--- src/rtl/lane_sched_pkg.sv ---
// Shared types and defaults for the lane result scheduler.
// Imported by the scheduler top and its arbiter.
package lane_sched_pkg;

  typedef enum logic {COLLECT, PRESENT} sched_state_e;

  localparam int DEF_DATA_WIDTH = 8;
  localparam int DEF_NUM_LANES  = 4;
  localparam int DEF_CNT_WIDTH  = 8;

  function automatic int res_width(input int dw, input int nl);
    return dw * nl;
  endfunction

endpackage

--- src/rtl/lane_result_scheduler_rr_arbiter.sv ---
// Rotating-priority one-hot arbiter; search starts at i_ptr.
// Pointer state is owned by the instantiating block.
module rr_arbiter
  import lane_sched_pkg::*;
#(
  parameter int N  = DEF_NUM_LANES,
  parameter int PW = (N > 1) ? $clog2(N) : 1
) (
  input  logic [N-1:0]  i_req,
  input  logic [PW-1:0] i_ptr,
  input  logic          i_en,
  output logic [N-1:0]  o_gnt
);

  always_comb begin
    logic          w_found;
    logic [PW-1:0] w_idx;
    o_gnt   = '0;
    w_found = 1'b0;
    w_idx   = '0;
    for (int k = 0; k < N; k++) begin
      w_idx = PW'((int'(i_ptr) + k) % N);
      if (i_en && !w_found && i_req[w_idx]) begin
        o_gnt[w_idx] = 1'b1;
        w_found      = 1'b1;
      end
    end
  end

endmodule

--- src/rtl/lane_result_scheduler.sv ---
// Collects one word per lane into a packed frame, round-robin,
// then hands the full frame downstream over valid/ready.
module lane_result_scheduler
  import lane_sched_pkg::*;
#(
  parameter int DATA_WIDTH = DEF_DATA_WIDTH,
  parameter int NUM_LANES  = DEF_NUM_LANES,
  parameter int CNT_WIDTH  = DEF_CNT_WIDTH
) (
  input  logic                 i_clk,
  input  logic                 i_rst,
  input  logic [NUM_LANES-1:0] i_req_valid,
  input  logic [res_width(DATA_WIDTH, NUM_LANES)-1:0] i_req_data,
  output logic [NUM_LANES-1:0] o_req_ready,
  input  logic                 i_flush,
  output logic [res_width(DATA_WIDTH, NUM_LANES)-1:0] o_result,
  output logic                 o_result_valid,
  input  logic                 i_result_ready,
  output logic [NUM_LANES-1:0] o_fill_mask,
  output logic [CNT_WIDTH-1:0] o_frame_count
);

  localparam int PW = (NUM_LANES > 1) ? $clog2(NUM_LANES) : 1;

  sched_state_e         r_state;
  sched_state_e         w_state_nxt;
  logic [NUM_LANES-1:0] r_fill;
  logic [NUM_LANES-1:0] w_fill_nxt;
  logic [NUM_LANES-1:0] w_elig;
  logic [NUM_LANES-1:0] w_gnt;
  logic [PW-1:0]        r_ptr;
  logic [PW-1:0]        w_ptr_nxt;
  logic [PW-1:0]        w_gidx;
  logic [CNT_WIDTH-1:0] r_cnt;
  logic                 w_collect;
  logic                 w_en;
  logic                 w_clr;
  logic                 w_acc;
  logic                 w_hand;

  assign w_collect = (r_state == COLLECT);
  assign w_elig    = i_req_valid & ~r_fill;
  // Flush and reset both silence every handshake this cycle.
  assign w_en      = w_collect & ~i_flush & ~i_rst;
  assign w_clr     = w_collect & i_flush;
  assign w_acc     = |w_gnt;
  assign w_hand    = (r_state == PRESENT) & i_result_ready;

  rr_arbiter #(
    .N  (NUM_LANES),
    .PW (PW)
  ) u_arb (
    .i_req (w_elig),
    .i_ptr (r_ptr),
    .i_en  (w_en),
    .o_gnt (w_gnt)
  );

  always_comb begin
    w_gidx = '0;
    for (int i = 0; i < NUM_LANES; i++) begin
      if (w_gnt[i]) w_gidx = PW'(i);
    end
  end

  always_comb begin
    w_state_nxt = r_state;
    w_fill_nxt  = r_fill;
    w_ptr_nxt   = r_ptr;
    unique case (r_state)
      COLLECT: begin
        if (w_clr) begin
          w_fill_nxt = '0;
        end else if (w_acc) begin
          w_fill_nxt = r_fill | w_gnt;
          w_ptr_nxt  = (w_gidx == PW'(NUM_LANES - 1))
                     ? '0 : w_gidx + 1'b1;
          if (&(r_fill | w_gnt)) w_state_nxt = PRESENT;
        end
      end
      PRESENT: begin
        if (i_result_ready) begin
          w_state_nxt = COLLECT;
          w_fill_nxt  = '0;
        end
      end
      default: ;
    endcase
  end

  always_ff @(posedge i_clk) begin
    if (i_rst) begin
      r_state <= COLLECT;
      r_fill  <= '0;
      r_ptr   <= '0;
      r_cnt   <= '0;
    end else begin
      r_state <= w_state_nxt;
      r_fill  <= w_fill_nxt;
      r_ptr   <= w_ptr_nxt;
      if (w_hand) r_cnt <= r_cnt + 1'b1;
    end
  end

  for (genvar i = 0; i < NUM_LANES; i++) begin : g_lane
    logic [DATA_WIDTH-1:0] r_word;
    always_ff @(posedge i_clk) begin
      if (i_rst || w_clr) begin
        r_word <= '0;
      end else if (w_gnt[i]) begin
        r_word <= i_req_data[i*DATA_WIDTH +: DATA_WIDTH];
      end
    end
    assign o_result[i*DATA_WIDTH +: DATA_WIDTH] = r_word;
  end

  assign o_req_ready    = w_gnt;
  assign o_result_valid = (r_state == PRESENT);
  assign o_fill_mask    = r_fill;
  assign o_frame_count  = r_cnt;

endmodule

--- config.mk ---
export PLATFORM = ihp-sg13g2
export DESIGN_NAME = lane_result_scheduler
export DESIGN_NICKNAME = d
export VERILOG_FILES = /design/src/rtl/lane_sched_pkg.sv /design/src/rtl/lane_result_scheduler_rr_arbiter.sv /design/src/rtl/lane_result_scheduler.sv
export SDC_FILE = /design/constraint.sdc
export NUM_CORES = 1
export LEC_CHECK = 0
export ABC_CLOCK_PERIOD_IN_PS = 1650
export BUFFER_PORTS_ARGS = -buffer_cell sg13g2_buf_1
export CORE_UTILIZATION = 41
export DETAILED_ROUTE_END_ITERATION = 12
export PLACE_DENSITY = 0.68
export SYNTH_ARGS = -nofsm -noshare
export SYNTH_HDL_FRONTEND = slang
export SYNTH_HIERARCHICAL = 1
export SYNTH_SLANG_ARGS = --single-unit
--- constraint.sdc ---
create_clock -name i_clk -period 1.65 [get_ports i_clk]
set_clock_uncertainty 0.05 [all_clocks]
set_input_delay 0.0825 -clock i_clk [delete_from_list [all_inputs] [get_ports i_clk]]
set_output_delay 0.0825 -clock i_clk [all_outputs]
set_load 0.05 [all_outputs]
* After elaboration in Yosys (flattened, before gate mapping) *
Index checks and enable logic that the tools add are counted.

word-level totals
  bits in registers = 47
  output and inout port bits = 49
  word-level logic and storage cells = 93

cells by class
  add/sub/neg operators = 5
  order comparisons = 8
  equal/unequal tests = 3
  mux-type cells = 36
  bitwise gates (word level) = 14
  reduce and logical (&&, ||, !) cells = 19

operators with widths
  cell                   number
  $mux W4                7
  $mux W1                16
  $or A4 B4 Y4           4
  $lt A2 B3 Y1 const B   4
  $logic_and A1 B1 Y1    11
  $add A8 B1 Y8 const B  1
  $bmux W1 S2            4
  $demux W1 S2           4
  $ge A2 B1 Y1 const B   4
  $pmux W4 S2            1
  $mux W2                3
  $add A2 B1 Y2 const B  2
  $add A2 B2 Y2 const B  2
  $and A1 B1 Y1          4
  $and A4 B4 Y4          1
  $not A1 Y1             4
  $not A4 Y4             1
  $reduce_and A4 Y1      1
  $reduce_or A4 Y1       1
  $logic_not A1 Y1       3
  $ne A3 B1 Y1 const B   1
  $reduce_and A3 Y1      1
  $eq A2 B2 Y1 const B   1
  $ne A2 B2 Y1 const B   1
  other kinds (3)        3

* Logic depth before layout (Yosys ltp) *
Gate-level depths: netlist of run 1.

  depth in word-level cells = 24
  gate-level depth with buffers = 9
  gate-level depth less buffers = 8

* Hierarchy *
The synthesis of run 1 kept the hierarchy.

modules (own cells, without submodules)
  module                 instances  cells an instance  area an instance (sq um)
  lane_result_scheduler  1          223                3862.7
  rr_arbiter             1          22                 206.8

* Worst setup path before layout of run 1 *
No wires, ideal clock.

  path type = register -> register
  start point = register r_fill[0], in the netlist o_fill_mask[0]
  end point = register r_fill[1], in the netlist o_fill_mask[1]
  arrival time = 1.814 ns
  required time = 1.476 ns
  setup slack = -0.338 ns
  cell stages (with the launch flop) = 8
  period minus slack after synthesis = 1.988 ns
  path through = dfrbpq_1 -> nor2b_1 -> or2_2 -> a221oi_1 -> buf_2 -> buf_1 -> a22oi_1 -> nor2_1

on the way
  longest elaborated chain between the ends = 22
  elaborated cells on any way between the ends = 37

RTL lines
  what                               RTL line                                text
  start, declared                    lane_result_scheduler.sv:27             logic [NUM_LANES-1:0] r_fill;
  start signal, assigned             lane_result_scheduler.sv:99             r_fill <= w_fill_nxt;
  $not A4 Y4 (*)                     lane_result_scheduler.sv:42             assign w_elig = i_req_valid & ~r_fill;
  $and A4 B4 Y4 (*)                  lane_result_scheduler.sv:42
  via w_elig[0]                      lane_result_scheduler.sv:29             logic [NUM_LANES-1:0] w_elig;
  $bmux W1 S2                        lane_result_scheduler_rr_arbiter.sv:23  if (i_en && !w_found && i_req[w_idx]) begin
  $mux W1 (not written as such)      lane_result_scheduler_rr_arbiter.sv:23
  $logic_and A1 B1 Y1                lane_result_scheduler_rr_arbiter.sv:23
  $mux W1                            lane_result_scheduler_rr_arbiter.sv:23
  $logic_not A1 Y1                   lane_result_scheduler_rr_arbiter.sv:23
  (+7 left out)                      n/a
  $logic_not A1 Y1                   lane_result_scheduler_rr_arbiter.sv:23
  $logic_and A1 B1 Y1 (2 in series)  lane_result_scheduler_rr_arbiter.sv:23
  $mux W4 (*)                        lane_result_scheduler_rr_arbiter.sv:23
  via o_req_ready[1]                 lane_result_scheduler.sv:14             output logic [NUM_LANES-1:0] o_req_ready,
  $or A4 B4 Y4                       lane_result_scheduler.sv:75             w_fill_nxt = r_fill | w_gnt;
  $mux W4                            lane_result_scheduler.sv:74             end else if (w_acc) begin
  $mux W4                            lane_result_scheduler.sv:72             if (w_clr) begin
  $pmux W4 S2                        lane_result_scheduler.sv:70             unique case (r_state)

The timed path passes the listed nets; every way through them passes the cells marked *. The select of a mux whose other input is x is not followed.
A chain may end at the register's enable or synchronous reset.

* Worst setup path after layout of run 1 *
  start point = register r_fill[0], in the netlist o_fill_mask[0]
  end point = output port o_req_ready[3]

on the way
  longest elaborated chain between the ends = 18
  elaborated cells on any way between the ends = 30

RTL lines
  what                               RTL line
  $not A4 Y4 (*)                     lane_result_scheduler.sv:42
  $and A4 B4 Y4 (*)                  lane_result_scheduler.sv:42
  via w_elig[0]                      lane_result_scheduler.sv:29
  $bmux W1 S2                        lane_result_scheduler_rr_arbiter.sv:23
  $mux W1 (not written as such)      lane_result_scheduler_rr_arbiter.sv:23
  $logic_and A1 B1 Y1                lane_result_scheduler_rr_arbiter.sv:23
  $mux W1                            lane_result_scheduler_rr_arbiter.sv:23
  $logic_not A1 Y1                   lane_result_scheduler_rr_arbiter.sv:23
  $logic_and A1 B1 Y1 (2 in series)  lane_result_scheduler_rr_arbiter.sv:23
  $mux W1                            lane_result_scheduler_rr_arbiter.sv:23
  $logic_not A1 Y1                   lane_result_scheduler_rr_arbiter.sv:23
  $logic_and A1 B1 Y1 (2 in series)  lane_result_scheduler_rr_arbiter.sv:23
  $mux W1                            lane_result_scheduler_rr_arbiter.sv:23
  $logic_not A1 Y1                   lane_result_scheduler_rr_arbiter.sv:23
  $logic_and A1 B1 Y1 (2 in series)  lane_result_scheduler_rr_arbiter.sv:23
  $mux W4 (*)                        lane_result_scheduler_rr_arbiter.sv:23
  end, declared                      lane_result_scheduler.sv:14

Marked as above.

==> impl_metrics.json, run 1 <==
{
  "run_status": "complete, no violations",
  "viasPerCell": 4.771,
  "crit_chain": "nor2b_2, nor2b_1, o21ai_1, and4_1, buf_2, buf_1",
  "report.final.setup_viol": 0,
  "nWellTaps": 0,
  "grt_start_max_net_pins": 9,
  "final_cell_count_no_fill": 423,
  "final_cell_area_um2": 5670,
  "dr_total_vias": 2018,
  "die_h_um": 134.6,
  "grt_antenna_before_repair": 0,
  "detailed_place.area_um2": 5098,
  "post_synthesis_cell_area_um2": 4070,
  "leading_cell_types_by_total_area_after_synthesis": "sg13g2_dfrbpq_1 57%, sg13g2_nor2_1 8.9%, sg13g2_a21oi_1 8.5%",
  "final_min_period_over_clock_period_pct": 86.86,
  "synth_largest_type_area_fraction_pct": 56.58,
  "wire_length_of_the_first_global_routing_pass_um": 13360,
  "coreArea_um2": 9390,
  "synth_flop_cell": "sg13g2_dfrbpq_1",
  "post_synth_inst_count": 245,
  "drv_slew": 0,
  "cpMaxStageDelayCell": "sg13g2_and4_1",
  "port_buffers": 88,
  "critPathMaxStageDelay_ns": 0.27,
  "layout.core_utilization_pct": 60.39,
  "nets": 458,
  "grt.total_usage_pct": 6.657,
  "synthDominantAreaCellType": "sg13g2_dfrbpq_1",
  "cp_arrival_ns": 1.30,
  "rsz0062_at_grt": "no",
  "cts.reportedPaths.clkPinSlew_ns": 0.05,
  "hold_path.class": "input pin to flip-flop",
  "count_of_buffering_cells_on_the_critical_path_with_inverters_included": 2,
  "timing.critical_path.max_delay_family": "simple AND/OR/NAND/NOR gates",
  "drt_pass1_iterations": 4,
  "first_global_vias": 2089,
  "clock_sink_count": 47,
  "required_ns": 1.52,
  "max_cap_violations": 0,
  "clk_latency_ns": 0.23,
  "post-dp-hpwl_um": 6735,
  "clk_path_buf_depth": 2,
  "grt_overflow": 0,
  "irDropWorstVdd_uv": 3936,
  "drive_above_1_share_pct": 5.910,
  "critPathMaxFanout": 7,
  "place.detailed.instances": 383,
  "htree_num_levels": 3,
  "power_per_cell_area_nw_per_um2": 392.5,
  "postRouteAntennaNets": 0,
  "yosysWarningCount": 4,
  "timing.critical_path.from_type": "flip-flop",
  "path_class": "flip-flop to primary output",
  "post_synth.cell_area_avg_um2": 16.61,
  "pins_over_their_fanout_limit": 0,
  "final_common_cell": "sg13g2_buf_1",
  "root_buffer": "sg13g2_buf_4",
  "ys_seq_area_share_pct": 56.58,
  "power.leakage_nw": 255.3,
  "fp.dieW_um": 134.6,
  "floorplan.io_pins": 89,
  "post_synthesis_to_final_layout_area_growth_pct": 39.32,
  "tritoncts": "built",
  "design.die.area_um2": 18130,
  "cts-resized-gates": 0,
  "globalplace.congestion": 0.5364,
  "initial_utilization_pct": 43.34,
  "drt_iter0_markers": 77,
  "register_bit_total_from_synthesis": 47,
  "drcViolationCount": 0,
  "timing.critical_path.to_type": "primary output",
  "row_count": 25,
  "worstMarginPinSlew_ns": 0.2903,
  "antennaDiodeCount": 0,
  "finalCriticalPeriod_ns": 1.433,
  "relSlewSlack_pct": 88.42,
  "max_clock_freq_ghz": 0.6977,
  "layout.cells.most_common_list": "111 x sg13g2_buf_1, 50 x sg13g2_nor2_1, 47 x sg13g2_tiehi",
  "wl_um": 8646,
  "avgRoutedWirePerCell_um": 20.44,
  "tritoncts.num_buffers": 9,
  "hold_viol": 0,
  "yosys.cell_types.count": 25
}
==> synth_stat cells, drive strengths merged (2+ instances only) <==
cell type and n:
a21o 6, a21oi 38, a22oi 4, and2 8
and4 2, buf 14, dfrbpq 47, inv 5
nand2 11, nand2b 5, nand3 3, nor2 51
nor2b 30, nor3 3, nor4 2, o21ai 4
xnor2 4, xor2 4
==> registers in the layout (all words and copies together), names as in the netlist <==
signal	flops
r_ptr	2
g_lane.r_word	32
o_fill_mask	4
o_result_valid	1
o_frame_count	8
==> worst paths after layout <==
| check | startpoint | cells past startpoint | slack, ns | endpoint |
|---|---|---|---|---|
| setup / recovery | o_fill_mask[0]$_SDFFE_PP0P_ | 6 | 0.22 | o_req_ready[3] |
| hold / removal | i_req_data[21] | 4 | 0.02 | g_lane[2].r_word[5]$_SDFFE_PP0P_ |
| hold reg to reg | g_lane[2].r_word[0]$_SDFFE_PP0P_ | 2 | 0.26 | g_lane[2].r_word[0]$_SDFFE_PP0P_ |
| setup reg to reg | o_fill_mask[0]$_SDFFE_PP0P_ | 8 | 0.23 | o_result_valid$_SDFF_PP0_ |
==> power by group <==
| group | internal (W) | switching, W | total [W] |
|---|---|---|---|
| combinational | 0.0000772 | 0.0000956 | 0.000173 |
| clock | 0.000243 | 0.000251 | 0.000494 |
| sequential | 0.00155 | 0.00000660 | 0.00156 |
| total | 0.00187 | 0.000353 | 0.00223 |
==> worst reg2reg max path: stages, from the launching register on <==
cell	delay, ns
sg13g2_dfrbpq_2	0.21
sg13g2_nor2b_2	0.06
sg13g2_or2_2	0.14
sg13g2_a21o_1	0.11
sg13g2_a21oi_1	0.24
sg13g2_nor2_1	0.10
sg13g2_nor4_1	0.22
sg13g2_nand2_1	0.09
sg13g2_a21oi_1	0.08
==> metal layers <==
| layer | global-route usage [%] | part of all wire [%] | vias to the layer above | wire length, µm |
|---|---|---|---|---|
| Metal2 | 17.88 | 58 | 835 | 4994 |
| Metal3 | 9.704 | 41 | 34 | 3537 |
| Metal4 | 0 | 1.3 | 0 | 114 |
| Metal5 | 0 | 0 | - | 0 |
| Metal1 | - | - | 1149 | - |
==> stage by stage <==
step	hold slack [ns]	power [W]	setup TNS, ns	setup WS [ns]
floorplan	0.1445	0.001671	-1.073	-0.1227
global placement	0.2143	0.001715	0	0.2463
finish	0.01813	0.002225	0	0.2167
CTS	0.003361	0.002247	0	0.1989
detailed placement	0.2186	0.001716	0	0.2543
global route	0.0002616	0.002303	0	0.08842
==> logic make-up (layout without fill, tap and decap cells) <==
kind of cell              after synthesis  in the layout  share of synthesized area, %
other                                   1             47                        0.1783
xor gates and xnor gates                8              8                         2.853
buffers and inverters                  19            151                         3.879
DFF                                    47             47                         56.58
and+or+nand+nor                       117            117                         23.85
AOI/OAI and AO/OA                      53             53                         12.66
==> layout make-up <==
type | instances | area [µm²]
Clock buffer | 15 | 174.2
Clock inverter | 1 | 5.443
Fill cell | 538 | 3720
Inverter | 5 | 27.22
Multi-Input combinational cell | 178 | 1649
Sequential cell | 47 | 2310
Tie cell | 47 | 341.1
Timing Repair Buffer | 130 | 1163
==> timing repair <==
| item | CTS | global route |
|---|---|---|
| setup buffers | 0 | 0 |
| hold endpoints to repair | 24 | 0 |
| hold buffers | 24 | 0 |
Note: power is estimated with default switching activity, not from simulation.
==> inputs of run 2 (changes only) <==
--- a/config.mk
+++ b/config.mk
@@ -7,9 +7,8 @@
 export LEC_CHECK = 0
 export ABC_CLOCK_PERIOD_IN_PS = 1650
 export BUFFER_PORTS_ARGS = -buffer_cell sg13g2_buf_1
-export CORE_UTILIZATION = 41
+export CORE_UTILIZATION = 35
 export DETAILED_ROUTE_END_ITERATION = 12
-export PLACE_DENSITY = 0.68
 export SYNTH_ARGS = -nofsm -noshare
 export SYNTH_HDL_FRONTEND = slang
 export SYNTH_HIERARCHICAL = 1
==> run 2 against run 1 <==
Compared with the run above: via count rose by 1.6%; register-to-register slack got worse by 0.02 ns; clock power barely moved; fmax fell by 1.2%; sequential cell count did not move; non-clock buffer count did not move; die area rose by 13%; power barely moved; design area barely moved; critical endpoint unchanged; largest cell class unchanged; largest power group unchanged.
==> impl_metrics.json, run 2 (synthesized netlist as in run 1, its figures left out) <==
{
  "run_status": "complete, no violations",
  "wire_length_of_the_first_global_routing_pass_um": 13330,
  "drt_iter0_markers": 78,
  "port_buffers": 88,
  "post-dp-hpwl_um": 6637,
  "final_common_cell": "sg13g2_buf_1",
  "relSlewSlack_pct": 87.86,
  "clk_path_buf_depth": 2,
  "final_min_period_over_clock_period_pct": 87.96,
  "max_cap_violations": 0,
  "grt_start_max_net_pins": 9,
  "drv_slew": 0,
  "max_clock_freq_ghz": 0.6890,
  "worstMarginPinSlew_ns": 0.3044,
  "initial_utilization_pct": 35.76,
  "avgRoutedWirePerCell_um": 20.12,
  "grtUsagemetal3_pct": 8.820,
  "hold_viol": 0,
  "cts-resized-gates": 0,
  "power_per_cell_area_nw_per_um2": 392.4,
  "finalCriticalPeriod_ns": 1.451,
  "row_count": 28,
  "timing.critical_path.to_type": "primary output",
  "drive_above_1_share_pct": 5.674,
  "largest_register": "g_lane.r_word",
  "nets": 458,
  "worst_hold_slack_ns": 0.02325,
  "multi_input_comb_area_um2": 1649,
  "metal4WireLength_um": 245,
  "post_synthesis_to_final_layout_area_growth_pct": 39.28,
  "pins_over_their_fanout_limit": 0,
  "global_route.usage.metal4_pct": 0.1368,
  "irDropWorstVdd_uv": 3975,
  "nWellTaps": 0,
  "report.final.setup_viol": 0,
  "drcViolationCount": 0,
  "cts.reportedPaths.clkPinSlew_ns": 0.05,
  "tritoncts.num_buffers": 9,
  "drt-metal2-wl_um": 4676,
  "required_ns": 1.52,
  "grt_antenna_before_repair": 0,
  "coreArea_um2": 11380,
  "viasPerCell": 4.849,
  "die_h_um": 142.8,
  "path_class": "flip-flop to primary output",
  "comb_power_share_pct": 7.7,
  "grt_busiest_layer": "Metal2",
  "net_switching_w": 0.0003522,
  "globalplace.congestion": 0.5169,
  "power_share_of_the_clock_group_pct": 22.3,
  "power.leakage_nw": 380.6,
  "hold_path.class": "input pin to flip-flop",
  "grt.total_usage_pct": 5.811,
  "rsz0062_at_grt": "no",
  "layout.cells.most_common_list": "112 x sg13g2_buf_1, 50 x sg13g2_nor2_1, 47 x sg13g2_tiehi",
  "seq_power_share_pct": 70.0,
  "htree_num_levels": 3,
  "timing.critical_path.from_type": "flip-flop",
  "floorplan.io_pins": 89,
  "p_total_w": 0.002224,
  "groute.layer.metal2.usage_pct": 15.01,
  "antennaDiodeCount": 0,
  "drt_pass1_iterations": 4,
  "largest_register_ffs": 32,
  "design.die.area_um2": 20400,
  "dr_total_vias": 2051,
  "clock_sink_count": 47,
  "root_buffer": "sg13g2_buf_4",
  "setup_tns_final_ns": 0,
  "internal_power_w": 0.001872,
  "fp.dieW_um": 142.8,
  "route.metal3.wl_um": 3570,
  "layout_filler_cell_count": 675,
  "first_global_vias": 2160,
  "tritoncts": "built",
  "cp_arrival_ns": 1.32,
  "p_sw_share_pct": 15.83,
  "seqCellArea_um2": 2310,
  "wl_um": 8512,
  "grt_overflow": 0,
  "setup_ws_ns": 0.1986,
  "critPathMaxFanout": 7,
  "postRouteAntennaNets": 0,
  "clk_latency_ns": 0.23,
  "detailedPlace.worstSlack_ns": 0.2299
}
==> run 2: cell count changes in the layout (fill, tap and decap cells not counted) <==
| cell | change |
|---|---|
| sg13g2_buf_1 | +1 |
| sg13g2_buf_2 | -1 |
==> run 2: worst paths after layout <==
path	from	endpoint	slack (ns)	cells after the start
setup / recovery	o_fill_mask[0]$_SDFFE_PP0P_	o_req_ready[3]	0.20	6
setup reg to reg	o_fill_mask[0]$_SDFFE_PP0P_	g_lane[1].r_word[6]$_SDFFE_PP0P_	0.21	8
hold reg to reg	g_lane[2].r_word[1]$_SDFFE_PP0P_	g_lane[2].r_word[1]$_SDFFE_PP0P_	0.26	2
hold / removal	i_req_data[17]	g_lane[2].r_word[1]$_SDFFE_PP0P_	0.02	4
==> run 2: power groups by stage <==
stage / logic (W) / registers (W) / clock network [W]
6_report: 0.000171 / 0.00156 / 0.000495
5_1_grt: 0.000190 / 0.00156 / 0.000571
4_1_cts: 0.000170 / 0.00156 / 0.000525
3_5_place_dp: 0.000135 / 0.00158 / 0
3_3_place_gp: 0.000135 / 0.00158 / 0
2_1_floorplan: 0.0000790 / 0.00159 / 0
==> run 2: critical path, cell delays in order, from the launching register on <==
cell,delay (ns)
sg13g2_dfrbpq_2,0.21
sg13g2_nor2b_2,0.06
sg13g2_nor2b_1,0.08
sg13g2_o21ai_1,0.08
sg13g2_and4_1,0.26
sg13g2_buf_1,0.17
sg13g2_buf_1,0.24
==> run 2: stage by stage <==
stage          std cells  utilization, %  area (µm²)
2_1_floorplan        291               -        4474
3_3_place_gp         383           44.79        5097
3_5_place_dp         383           44.79        5097
4_1_cts              423           49.81        5668
5_1_grt              423           49.81        5668
6_report             423           49.81        5668
==> run 2: area by class of cell <==
class | count | share of cell area, %
timing repair buffer | 130 | 20.49
clock inverter | 1 | 0.09603
inverter | 5 | 0.4802
clock buffer | 15 | 3.073
multi-input combinational | 178 | 29.10
tie | 47 | 6.018
sequential | 47 | 40.75
==> run 2: timing repair <==
| action | 4_1_cts | 5_1_grt |
|---|---|---|
| setup buffers | 0 | 0 |
| setup endpoints to repair | 0 | 0 |
| hold buffers | 24 | 0 |
| hold endpoints to repair | 24 | 0 |
==> run 2: per-layer routing <==
metal,vias up,share of wire (%)
Metal2,873,55
Metal4,2,2.9
Metal3,34,42
Metal1,1142,-
Metal5,-,0.23
==> inputs of run 3 (changes only) <==
--- a/config.mk
+++ b/config.mk
@@ -5,7 +5,7 @@
 export SDC_FILE = /design/constraint.sdc
 export NUM_CORES = 1
 export LEC_CHECK = 0
-export ABC_CLOCK_PERIOD_IN_PS = 1650
+export ABC_CLOCK_PERIOD_IN_PS = 1470
 export BUFFER_PORTS_ARGS = -buffer_cell sg13g2_buf_1
 export CORE_UTILIZATION = 35
 export DETAILED_ROUTE_END_ITERATION = 12
==> constraint.sdc (replaced) <==
create_clock -name i_clk -period 1.47 [get_ports i_clk]
set_clock_uncertainty 0.05 [all_clocks]
set_input_delay 0.0735 -clock i_clk [delete_from_list [all_inputs] [get_ports i_clk]]
set_output_delay 0.0735 -clock i_clk [all_outputs]
set_load 0.05 [all_outputs]
==> run 3 against run 2 <==
Compared with the run above: power grew 13%; via count shrank 1.4%; first-iteration DRC count shrank 29%; design area grew 1.7%; critical path depth is the same; hold slack lost 0.0080 ns; worst setup slack lost 0.083 ns; critical path type unchanged; largest cell class unchanged.
==> impl_metrics.json, run 3 (synthesized netlist as in run 1, its figures left out) <==
{
  "fp.dieW_um": 142.8,
  "rsz0062_at_grt": "no",
  "wl_um": 8718,
  "grt_overflow": 0,
  "timing.critical_path.mode_cell": "sg13g2_buf_2",
  "crit_chain": "nor2b_2, nor2b_1, o21ai_1, and4_1, buf_2, buf_2",
  "die_h_um": 142.8,
  "nWellTaps": 0,
  "drcViolationCount": 0,
  "layout.cells.most_common_list": "113 x sg13g2_buf_1, 50 x sg13g2_nor2_1, 47 x sg13g2_tiehi",
  "clk_latency_ns": 0.23,
  "cpMaxStageDelayCell": "sg13g2_and4_1",
  "root_buffer": "sg13g2_buf_4",
  "grt_antenna_before_repair": 0,
  "run_status": "complete, no violations",
  "setup_tns_final_ns": 0,
  "postRouteAntennaNets": 0,
  "irDropWorstVdd_uv": 4015,
  "nets": 465,
  "worst_r2r_path_depth": 9,
  "grt_start_max_net_pins": 9,
  "power.leakage_nw": 373.3,
  "viasPerCell": 4.705,
  "first_global_vias": 2094,
  "wire_length_of_the_first_global_routing_pass_um": 13490,
  "max_clock_freq_ghz": 0.7385,
  "p_total_w": 0.002520,
  "cp_arrival_ns": 1.23,
  "timing.critical_path.from_type": "flip-flop",
  "worst_hold_slack_ns": 0.01523,
  "power_per_cell_area_nw_per_um2": 437.2,
  "drt_iter0_markers": 55,
  "path_class": "flip-flop to primary output",
  "dr_total_vias": 2023,
  "critPathMaxFanout": 8,
  "floorplan.io_pins": 89,
  "pins_over_their_fanout_limit": 0,
  "design.die.area_um2": 20400,
  "post-dp-hpwl_um": 6798,
  "final_cell_count_no_fill": 430,
  "hold_viol": 0,
  "htree_num_levels": 3,
  "clk_path_buf_depth": 2,
  "largest_register_ffs": 32,
  "layout.core_utilization_pct": 50.64,
  "avgRoutedWirePerCell_um": 20.27,
  "globalplace.congestion": 0.5112,
  "cts.reportedPaths.clkPinSlew_ns": 0.05,
  "tritoncts": "built",
  "final_common_cell": "sg13g2_buf_1",
  "drv_slew": 0,
  "max_cap_violations": 0,
  "port_buffers": 88,
  "largest_register": "g_lane.r_word",
  "row_count": 28,
  "drive_above_1_share_pct": 6.977,
  "drt_pass1_iterations": 4,
  "place.detailed.instances": 384,
  "timing.critical_path.to_type": "primary output",
  "grt.total_usage_pct": 5.980,
  "initial_utilization_pct": 35.76,
  "post_synthesis_to_final_layout_area_growth_pct": 41.60,
  "antennaDiodeCount": 0,
  "clock_sink_count": 47,
  "final_min_period_over_clock_period_pct": 92.12,
  "coreArea_um2": 11380,
  "hold_path.class": "input pin to flip-flop",
  "finalCriticalPeriod_ns": 1.354,
  "report.final.setup_viol": 0,
  "required_ns": 1.35,
  "whs_path_depth": 4,
  "critPathMaxStageDelay_ns": 0.26,
  "tritoncts.num_buffers": 9,
  "worstMarginPinSlew_ns": 0.2471,
  "relSlewSlack_pct": 90.15,
  "layout_filler_cell_count": 686
}
## run 3: power by group
| part | switching [W] | internal [W] | total (W) |
|---|---|---|---|
| clock network | 0.000297 | 0.000273 | 0.000570 |
| registers | 0.00000742 | 0.00174 | 0.00175 |
| logic | 0.000108 | 0.0000930 | 0.000201 |
| total | 0.000412 | 0.00211 | 0.00252 |
## run 3: what timing repair did
item,4_1_cts,5_1_grt
setup buffers,0,3
endpoints found under the hold margin,26,1
hold buffers,26,1
setup endpoints to repair,0,7
gates resized for setup,0,2
## run 3: layout make-up
type	instances	area, µm²	share of cell area (%)
clock inverters	1	5.443	0.09446
multi-input cells	178	1658	28.78
inverters	5	27.22	0.4723
clock buffers	15	174.2	3.023
tie cells	47	341.1	5.919
flip-flops and latches	47	2312	40.11
repair buffers	137	1245	21.60
## run 3: worst paths after layout
check                                         from                               end  slack (ns)
setup / recovery       o_fill_mask[0]$_SDFFE_PP0P_                    o_req_ready[3]        0.12
hold / removal                      i_req_data[23]  g_lane[2].r_word[7]$_SDFFE_PP0P_        0.02
setup reg to reg       o_fill_mask[0]$_SDFFE_PP0P_  g_lane[3].r_word[5]$_SDFFE_PP0P_        0.13
hold reg to reg   g_lane[2].r_word[0]$_SDFFE_PP0P_  g_lane[2].r_word[0]$_SDFFE_PP0P_        0.27
## run 3: per-stage QoR
| step | worst slack [ns] | area, µm² |
|---|---|---|
| floorplan | -0.3019 | 4482 |
| CTS | 0.03023 | 5719 |
| global placement | 0.1522 | 5115 |
| finish | 0.1158 | 5763 |
| global route | 0.002748 | 5763 |
| detailed placement | 0.1215 | 5115 |
## run 3: layer usage
metal / wire length (µm) / vias up / track usage [%]
Metal1: - / 1161 / -
Metal2: 5101 / 846 / 16.15
Metal3: 3552 / 16 / 8.643
Metal4: 64 / 0 / 0
Metal5: 0 / - / 0
## run 3: worst max-delay path: cells and delay by family, from the launching register on
family	cells	cell delay, ns
buffers and inverters	2	0.32
DFF	1	0.21
and+or+nand+nor	3	0.39
AOI/OAI and AO/OA	1	0.08
